==> src/rtl/vend_credit_fsm.sv <==
// Vending credit controller. It takes filtered coin and button levels and
// turns each rising edge into a single event. It accumulates credit, vends
// when the credit covers PRICE, and returns change or a refund. All outputs
// are registered, so a response appears on the clock after the event.
// The parameters must satisfy PRICE <= MAX_CREDIT <= 255.
module vend_credit_fsm #(
   parameter int unsigned PRICE      = 15,
   parameter int unsigned COIN_A     = 5,
   parameter int unsigned COIN_B     = 10,
   parameter int unsigned COIN_C     = 25,
   parameter int unsigned MAX_CREDIT = 95
) (
   input  logic       clock,
   input  logic       reset,
   input  logic       coin_a,
   input  logic       coin_b,
   input  logic       coin_c,
   input  logic       select,
   input  logic       cancel,
   output logic [7:0] credit,
   output logic       dispense,
   output logic       change_valid,
   output logic [7:0] change_value,
   output logic       coin_reject,
   output logic       short_credit
);

   typedef enum logic [1:0] {IDLE, COLLECT, VEND, REFUND} state_t;

   state_t     state, state_next;
   logic [4:0] prev;                 // {cancel, select, coin_c, coin_b, coin_a}
   logic [7:0] credit_next;
   logic       dispense_next;
   logic       change_valid_next;
   logic [7:0] change_value_next;
   logic       coin_reject_next;
   logic       short_credit_next;

   logic       ev_a, ev_b, ev_c, ev_sel, ev_cancel, any_coin, coin_fits;
   logic [8:0] coin_sum, credit_sum;

   // Rising-edge events; a level held high produces exactly one event.
   assign ev_a      = coin_a & ~prev[0];
   assign ev_b      = coin_b & ~prev[1];
   assign ev_c      = coin_c & ~prev[2];
   assign ev_sel    = select & ~prev[3];
   assign ev_cancel = cancel & ~prev[4];
   assign any_coin  = ev_a | ev_b | ev_c;

   // Coins arriving together are summed in 9 bits so the ceiling compare
   // cannot be fooled by an 8-bit wrap-around.
   assign coin_sum   = (ev_a ? 9'(COIN_A) : 9'd0)
                     + (ev_b ? 9'(COIN_B) : 9'd0)
                     + (ev_c ? 9'(COIN_C) : 9'd0);
   assign credit_sum = {1'b0, credit} + coin_sum;
   assign coin_fits  = (credit_sum <= 9'(MAX_CREDIT));

   // Edge history, state and all registered outputs.
   always_ff @(posedge clock or posedge reset) begin
      if (reset) begin
         prev         <= '0;
         state        <= IDLE;
         credit       <= '0;
         dispense     <= 1'b0;
         change_valid <= 1'b0;
         change_value <= '0;
         coin_reject  <= 1'b0;
         short_credit <= 1'b0;
      end else begin
         prev         <= {cancel, select, coin_c, coin_b, coin_a};
         state        <= state_next;
         credit       <= credit_next;
         dispense     <= dispense_next;
         change_valid <= change_valid_next;
         change_value <= change_value_next;
         coin_reject  <= coin_reject_next;
         short_credit <= short_credit_next;
      end
   end

   // Next state and next outputs; pulses default low every cycle.
   always_comb begin
      state_next        = state;
      credit_next       = credit;
      dispense_next     = 1'b0;
      change_valid_next = 1'b0;
      change_value_next = '0;
      coin_reject_next  = 1'b0;
      short_credit_next = 1'b0;
      case (state)
         IDLE: begin
            // Credit is zero here, so any select is short.
            if (ev_sel)
               short_credit_next = 1'b1;
            if (any_coin) begin
               if (coin_fits) begin
                  credit_next = credit_sum[7:0];
                  state_next  = COLLECT;
               end else begin
                  coin_reject_next = 1'b1;
               end
            end
         end
         COLLECT: begin
            if (ev_cancel) begin
               state_next       = REFUND;
               coin_reject_next = any_coin;
            end else if (ev_sel && (credit >= 8'(PRICE))) begin
               state_next       = VEND;
               coin_reject_next = any_coin;
            end else begin
               if (ev_sel)
                  short_credit_next = 1'b1;
               if (any_coin) begin
                  if (coin_fits)
                     credit_next = credit_sum[7:0];
                  else
                     coin_reject_next = 1'b1;
               end
            end
         end
         VEND: begin
            dispense_next    = 1'b1;
            credit_next      = credit - 8'(PRICE);
            state_next       = (credit != 8'(PRICE)) ? REFUND : IDLE;
            coin_reject_next = any_coin;
         end
         REFUND: begin
            change_valid_next = 1'b1;
            change_value_next = credit;
            credit_next       = '0;
            state_next        = IDLE;
            coin_reject_next  = any_coin;
         end
         default: state_next = IDLE;
      endcase
   end

endmodule
==> config.mk <==
export PLATFORM = ihp-sg13g2
export DESIGN_NAME = vend_credit_fsm
export DESIGN_NICKNAME = d
export VERILOG_FILES = /design/src/rtl/vend_credit_fsm.sv
export SDC_FILE = /design/constraint.sdc
export NUM_CORES = 1
export LEC_CHECK = 0
export BUFFER_PORTS_ARGS = -buffer_cell sg13g2_buf_2
export CAP_MARGIN = 20
export CORE_MARGIN = 22
export CORE_UTILIZATION = 30
export DETAILED_ROUTE_END_ITERATION = 7
export GPL_TIMING_DRIVEN = 0
export PLACE_DENSITY = 0.56
export SLEW_MARGIN = 25
export SYNTH_ARGS = -nofsm -noshare
export SYNTH_HDL_FRONTEND = slang
export SYNTH_SLANG_ARGS = --single-unit
==> constraint.sdc <==
create_clock -name clock -period 1.8 [get_ports clock]
set_input_delay 0.36 -clock clock [delete_from_list [all_inputs] [get_ports clock]]
set_output_delay 0.36 -clock clock [all_outputs]
set_load 0.05 [all_outputs]
# Word-level counts from Yosys, hierarchy flattened

Index checks and enable logic that the tools add are counted.

Bits in registers: 27
Bits of input ports: 7
Output and inout bits: 20
Logic and storage cells: 66

$add $sub $neg: 4
$lt $le $gt $ge: 2
Equal/unequal tests: 9
Muxes and demuxes: 26
Bitwise logic cells: 12
Reductions and logical operators: 5

Operators with widths:

| cell                                                                             | number |
|---|---|
| 8-bit 2-to-1 mux                                                                 | 5 |
| 8-bit case mux with 4 select lines                                               | 1 |
| 2-bit 2-to-1 mux                                                                 | 5 |
| 8-bit by 6-bit adder with 9-bit output                                           | 1 |
| 9-bit by 7-bit less-or-equal comparator with 1-bit output, second input constant | 1 |
| 1-bit 2-to-1 mux                                                                 | 9 |
| 8-bit by 4-bit >= comparator with 1-bit output, second input constant            | 1 |
| 2-bit inequality test, second input constant                                     | 4 |
| 8-bit by 4-bit inequality test with 1-bit output, second input constant          | 1 |
| 2-bit case mux with 4 select lines                                               | 1 |
| 8-bit by 4-bit subtractor with 8-bit output, second input constant               | 1 |
| 5-bit by 5-bit adder with 6-bit output                                           | 1 |
| 3-bit by 4-bit adder with 5-bit output                                           | 1 |
| 1-bit AND                                                                        | 5 |
| 5-bit 2-to-1 mux                                                                 | 1 |
| 1-bit inverter                                                                   | 5 |
| 2-bit == test, second input constant                                             | 2 |
| 4-bit 2-to-1 mux                                                                 | 1 |
| 3-bit 2-to-1 mux                                                                 | 1 |
| 3-bit inequality test, second input constant                                     | 1 |
| 1-bit case mux with 3 select lines                                               | 1 |
| 3-bit AND reduction                                                              | 1 |
| 2-bit by 1-bit == test with 1-bit output, second input constant                  | 1 |
| 2-bit logical NOT                                                                | 1 |
| 5 further kinds                                                                  | 6 |

# Depth between registers and ports, before layout

Gate-level depths: netlist of the first run.

Depth after elaboration: 12
Depth in mapped cells: 9
Gate-level depth less buffers: 7

# Worst setup path before layout of the first run

OpenSTA, ideal clock, no wires.

Kind: input to register
From: in coin_b
To: reg credit[4]
Data arrival time: 1.546 ns
Path slack: 0.116 ns
Cell stages on the path: 8
Path buffers: 1
Cell sequence: nand2b_1 > buf_1 > nand3_1 > o21ai_1 > mux2_2 > nor4_2 > nand4_1 > a221oi_1

Longest elaborated chain between the ends: 11

RTL lines:

| item                                                      | line    | text |
|---|---|---|
| from (decl)                                               | 16      | `input logic coin_b,` |
| 1-bit AND (*)                                             | 44      | `assign ev_b = coin_b & ~prev[1];` |
| 4-bit 2-to-1 mux                                          | 53      | `+ (ev_b ? 9'(COIN_B) : 9'd0)` |
| 3-bit by 4-bit adder with 5-bit output                    | 53      |  |
| 5-bit by 5-bit adder with 6-bit output                    | 54      | `+ (ev_c ? 9'(COIN_C) : 9'd0);` |
| 8-bit by 6-bit adder with 9-bit output                    | 55      | `assign credit_sum = {1'b0, credit} + coin_sum;` |
| 9-bit by 7-bit less-or-equal comparator with 1-bit output | 56      | `assign coin_fits = (credit_sum <= 9'(MAX_CREDIT));` |
| 8-bit 2-to-1 mux                                          | 96, 115 |  |
| 8-bit 2-to-1 mux (*)                                      | 114     | `if (any_coin) begin` |
| 8-bit 2-to-1 mux                                          | 108     | `end else if (ev_sel && (credit >= 8'(PRICE))) begin` |
| 8-bit 2-to-1 mux                                          | 105     | `if (ev_cancel) begin` |
| 8-bit case mux with 4 select lines (*)                    | 90      | `case (state)` |
| to (signal assigned)                                      | 72      | `credit <= credit_next;` |
| to (decl)                                                 | 20      | `output logic [7:0] credit,` |

Mark *: on every way between the ends. The rest lies on a longest branch, timed or not. The select of a mux whose other input is x is not followed.
A chain may end at the register's enable or synchronous reset.

# Worst setup path after layout of the first run

From: reg prev[2]
To: reg credit[4]

Longest elaborated chain between the ends: 11

RTL lines:

| item                                                      | line    | text |
|---|---|---|
| from (decl)                                               | 31      | `logic [4:0] prev;` |
| from (signal assigned)                                    | 70      | `prev <= {cancel, select, coin_c, coin_b, coin_a};` |
| 1-bit inverter (*)                                        | 45      | `assign ev_c = coin_c & ~prev[2];` |
| 1-bit AND (*)                                             | 45      |  |
| 5-bit 2-to-1 mux                                          | 54      |  |
| 5-bit by 5-bit adder with 6-bit output                    | 54      |  |
| 8-bit by 6-bit adder with 9-bit output                    | 55      |  |
| 9-bit by 7-bit less-or-equal comparator with 1-bit output | 56      |  |
| 8-bit 2-to-1 mux                                          | 96, 115 |  |
| 8-bit 2-to-1 mux (*)                                      | 114     |  |
| 8-bit 2-to-1 mux                                          | 108     |  |
| 8-bit 2-to-1 mux                                          | 105     |  |
| 8-bit case mux with 4 select lines (*)                    | 90      |  |

Marked as above.

==> flow_summary.ini, run 1 <==
[status]
status = complete, no violations

[synth]
ys_ff_latch = 27
yosys.area.top_type = dfrbpq_1
syn_avg_cell_area_um2 = 14.4
synthFlopType = dfrbpq_1
yosys_warnings = 1
synth_top_area_share_pct = 39.0
syn_nets = 242
ys_seq_area_share_pct = 39.0
synth_area_mm2 = 0.00339
yosys-top-cells-area = dfrbpq_1 (39%), o21ai_1 (5.3%), nor2_1 (4.9%)
syn_inst = 235
ys_types = 37

[power_and_ir_drop]
irDropWorstVdd_v = 0.00775
leakagePower_nw = 431
powerDensity_mw_per_mm2 = 727

[grt]
antenna_found_initial = 0
grt_pass1_wl_mm = 12.3
grt_util_all_layers_pct = 4.81
grt_max_degree = 9
first_global_vias = 1933
gr-total-overflow = 0

[final_layout]
antenna_cells = 0
mostFrequentLayoutCells = buf_1 (37), buf_2 (36), dfrbpq_1 (23), nor2_1 (21)
final_common_cell = buf_1
layout-drive-gt1-share_pct = 26.1
syn2layout_area_growth_pct = 24.5
fillers = 720
layout.nets = 322

[route]
num_vias = 2059
drtPass1Iterations = 4
routedWlPerCell_um = 25.8
wl_mm = 8.10
post-route-drc-count = 0
viasPerCell = 6.56
ant_nets = 0
drt_iter0_drc = 108

[place]
port_buffers = 26
place_congestion = 0.474
hpwlAfterDp_mm = 5.87

[timing]
timing.final.hold_violations = 0
max_freq_mhz = 558
drv_fanout = 0
finalSetupTns_ps = 0
whs_ps = 250
slew-limit-headroom_pct = 90.0
finalCriticalPeriod_ps = 1790
setup_viol = 0
drv_slew = 0
finalCritPeriodShare_pct = 99.6
fin_worst_skew_ps = 16.7
worst_pin_slew_ps = 252

[floorplanning]
io_pins = 27
die_y_um = 150
core_mm2 = 0.0108
rows = 27
die_w_um = 150
dieArea_mm2 = 0.0226
start_util_pct = 31.3
n_tap_cell = 0

[cts]
cts_made_buffers = 5
hold_buffers = 0
cts_tree = built
path_clk_slew_ps = 60
clock-root-buffer = buf_4
clk_latency_ps = 210
cts_num_sinks = 27
clk_path_buf_depth = 2
htreeDepth = 2

[setup_path]
end_kind = flip-flop
start_kind = flip-flop
path_class = flip-flop to flip-flop
cp.arrival_ps = 1830
required_ps = 1830
cp_max_fo = 8

[run]
maxCapViolCount = 0

[worst_hold_path]
min_path_type = input pin to flip-flop
-- area by class of cell --
class                      count  area (um2)  area share, %
clock buffer                   5        72.6           1.72
sequential                    27        1330           31.5
inverter                      12        74.4           1.76
timing repair buffer          74         693           16.4
buffer                        14         165           3.91
clock inverter                 1        5.44          0.129
multi-input combinational    181        1890           44.6
-- report_power, final --
part           internal, mW  switching, mW
combinational         0.648           1.02
clock                 0.105          0.139
sequential             1.06         0.0995
-- metal layers --
| metal | global-route usage (%) | wire, um | vias to the layer above |
|---|---|---|---|
| Metal1 | - | - | 1017 |
| Metal2 | 12.1 | 4050 | 948 |
| Metal3 | 7.62 | 3620 | 92 |
| Metal4 | 0.0209 | 417 | 2 |
| Metal5 | 0 | 7 | - |
-- critical path, stage by stage, from the launching register on --
cell and delay, ps:
dfrbpq_2 210, nand2b_2 120, buf_8 90, o21ai_1 180
buf_2 150, o21ai_1 80, a221oi_1 250, nor4_2 110
buf_4 100, buf_2 110, and4_1 90, a221oi_1 130
-- path summary, 6_finish.rpt --
path	startpoint	to	slack, ps	cells after the start
min in group asynchronous	reset	credit[1]$_DFFE_PP0P_	540	3
max in group asynchronous	reset	change_value[4]$_DFF_PP0_	680	5
max	prev[2]$_DFF_PP0_	credit[4]$_DFFE_PP0P_	7	11
min	select	prev[3]$_DFF_PP0_	250	1
max reg2reg	prev[2]$_DFF_PP0_	credit[4]$_DFFE_PP0P_	7	11
min reg2reg	prev[3]$_DFF_PP0_	short_credit$_DFF_PP0_	310	3
-- cell families (layout without fill, tap and decap cells) --
logic type | Yosys count | in the layout | share of synthesized area (%)
AO/OA/AOI/OAI | 53 | 53 | 16.1
flip-flops | 27 | 27 | 39.0
AND/OR/NAND/NOR | 119 | 119 | 33.7
multiplexers | 2 | 2 | 1.12
buffers and inverters | 27 | 106 | 7.06
XOR/XNOR | 7 | 7 | 2.99
-- synth_stat cells (3+ instances only) --
library cell,instances
nor3_1,12
and2_1,11
inv_1,11
and4_1,3
buf_1,6
buf_4,5
a221oi_1,5
nor2_1,23
o21ai_1,20
nand3b_1,7
a21o_1,4
dfrbpq_1,27
nand2_1,20
or4_1,3
nand3_1,9
xnor2_1,6
nor4_1,6
a21oi_1,14
a22oi_1,8
nor2b_1,6
nand2b_1,5
nand4_1,5
-- what timing repair did --
action,4_1_cts,5_1_grt
setup buffers,14,15
pin swaps,6,18
resized for setup,13,28
cloned,0,0
endpoints found under the setup margin,5,9
hold endpoints to repair,0,0
-- state kept, by name (all words and copies together) (netlist names) --
signal / count
credit: 8
short_credit: 1
change_value: 8
coin_reject: 1
prev: 5
state: 2
dispense: 1
change_valid: 1
-- per-stage QoR --
| stage | util, % | power, mW | worst slack (ps) | std cells | cell area (um2) |
|---|---|---|---|---|---|
| finish | 39.0 | 3.07 | 7.23 | 314 | 4230 |
| global route | 39.0 | 3.25 | -35.0 | 314 | 4230 |
| CTS | 37.0 | 2.96 | 3.02 | 301 | 4000 |
| detailed placement | 34.9 | 2.63 | -377 | 281 | 3770 |
| global placement | 33.5 | 2.57 | -373 | 261 | 3630 |
| floorplan | - | 2.20 | 116 | 235 | 3390 |
Power figures use the tool's default switching activity.
==> run 2: changes to the inputs <==
--- a/config.mk
+++ b/config.mk
@@ -8,10 +8,11 @@
 export BUFFER_PORTS_ARGS = -buffer_cell sg13g2_buf_2
 export CAP_MARGIN = 20
 export CORE_MARGIN = 22
-export CORE_UTILIZATION = 30
+export CORE_UTILIZATION = 50
 export DETAILED_ROUTE_END_ITERATION = 7
 export GPL_TIMING_DRIVEN = 0
-export PLACE_DENSITY = 0.56
+export MAX_ROUTING_LAYER = Metal4
+export PLACE_DENSITY = 0.82
 export SLEW_MARGIN = 25
 export SYNTH_ARGS = -nofsm -noshare
 export SYNTH_HDL_FRONTEND = slang
==> run 2 against run 1 <==
The flow now finishes with violations (setup timing). Cell count grew 3.5%. Sequential share of layout area down 0.46 points. Register-to-register slack worse by 50 ps. Clock power decreased by 3%. Hold slack hardly changed. Flip-flop and latch count unchanged. Critical path depth grew 1. Highest routed layer is now Metal4.
==> flow_summary.ini, run 2 (same netlist as run 1, synthesis figures left out) <==
[status]
status = complete, but fails checks
violations = setup timing

[setup_path]
ff2ff_path_depth = 12
cp.arrival_ps = 1880
rr_startpoint = prev[2]$_DFF_PP0_
cp_max_fo = 6
end_kind = flip-flop
start_kind = flip-flop
required_ps = 1830
crit_path_start = prev[2]$_DFF_PP0_
path_class = flip-flop to flip-flop

[cts]
path_clk_slew_ps = 60
clk_path_buf_depth = 2
clock-root-buffer = buf_4
cts_tree = built
cts_made_buffers = 5
cts_num_sinks = 27
clk_latency_ps = 210
htreeDepth = 2

[floorplanning]
n_tap_cell = 0
io_pins = 27
die_w_um = 126
core_mm2 = 0.00652
die_y_um = 126
rows = 21
start_util_pct = 52.1
dieArea_mm2 = 0.0160

[worst_hold_path]
min_path_type = input pin to flip-flop
min-delay-start = select
hold_depth = 1

[timing]
finalSetupTns_ps = -128
slew-limit-headroom_pct = 89.4
finalCritPeriodShare_pct = 103
fin_worst_skew_ps = 17.4
finalCriticalPeriod_ps = 1850
max_freq_mhz = 542
timing.final.hold_violations = 0
rsz0062_at_grt = yes
drv_fanout = 0
drv_slew = 0
worst_pin_slew_ps = 265
setup_viol = 3
fin_ws_ps = -45.9

[route]
ant_nets = 0
dr_wl_metal3_mm = 3.41
viasPerCell = 6.78
route.metal4.wl_mm = 1.18
routedWlPerCell_um = 26.3
drt-metal2-wl_mm = 3.96
post-route-drc-count = 0
drt_iter0_drc = 234
drtPass1Iterations = 4
wl_mm = 8.55
num_vias = 2202

[power_and_ir_drop]
powerDensity_mw_per_mm2 = 719
finalPower_mw = 3.08
irDropWorstVdd_v = 0.0133
leakagePower_nw = 167

[final_layout]
postLayoutCellArea_mm2 = 0.00428
antenna_cells = 0
syn2layout_area_growth_pct = 26.2
layout-drive-gt1-share_pct = 23.7
final_common_cell = buf_1
top_regs = change_value (8), credit (8), prev (5)
layout.nets = 333
fillers = 323
final_util_pct = 65.7
mostFrequentLayoutCells = buf_1 (52), buf_2 (32), dfrbpq_1 (24), nor2_1 (21)

[place]
place_ws_ps = -356
hpwlAfterDp_mm = 5.62
port_buffers = 26
place_congestion = 0.584
placed_cell_area_mm2 = 0.00377

[grt]
gr-total-overflow = 0
grt_util_all_layers_pct = 9.27
first_global_vias = 1890
antenna_found_initial = 0
grt_pass1_wl_mm = 12.1
grt_max_degree = 9

[run]
maxCapViolCount = 0
run 2: cell type report:
type	count	area, um2	area share [%]
Sequential cell	27	1330	31.0
Timing Repair Buffer	86	764	17.8
Clock buffer	5	72.6	1.69
Inverter	12	72.6	1.69
Clock inverter	1	5.44	0.127
Buffer	13	158	3.69
Multi-Input combinational cell	181	1880	43.9
run 2: worst paths after layout:
check | end | slack [ps]
max | credit[4]$_DFFE_PP0P_ | -50
min in group asynchronous | short_credit$_DFF_PP0_ | 560
max in group asynchronous | coin_reject$_DFF_PP0_ | 670
min reg2reg | short_credit$_DFF_PP0_ | 350
max reg2reg | credit[4]$_DFFE_PP0P_ | -50
min | prev[3]$_DFF_PP0_ | 250
run 2: report_power, final:
part           internal (mW)  switching [mW]
sequential              1.06          0.0982
clock                  0.105           0.132
combinational          0.641            1.05
total                   1.80            1.28
run 2: through the flow:
step,hold WS (ps),cells
after floorplan,286,235
after global placement,293,261
after detailed placement,322,281
after CTS,244,297
after global routing,232,325
final,251,325
run 2: layer usage:
metal / part of all wire [%] / GRT usage (%) / vias up
Metal3: 40 / 9.67 / 178
Metal1: - / - / 1035
Metal2: 46 / 18.0 / 989
Metal4: 14 / 0.0593 / 0
Metal5: 0 / - / -
run 2: worst max-delay path, stage by stage, from the launching register on:
cell	delay (ps)
dfrbpq_2	200
nand2b_2	120
buf_8	90
o21ai_1	150
buf_1	120
buf_1	70
o21ai_1	70
a221oi_1	280
nor4_2	130
buf_2	110
buf_2	100
and4_1	80
a221oi_1	140
run 2: repair_timing:
item                       4_1_cts  5_1_grt
resized for setup                9       28
hold buffers                     0        0
setup buffers                   10       30
pin swaps                        3       17
setup endpoints to repair        7        8
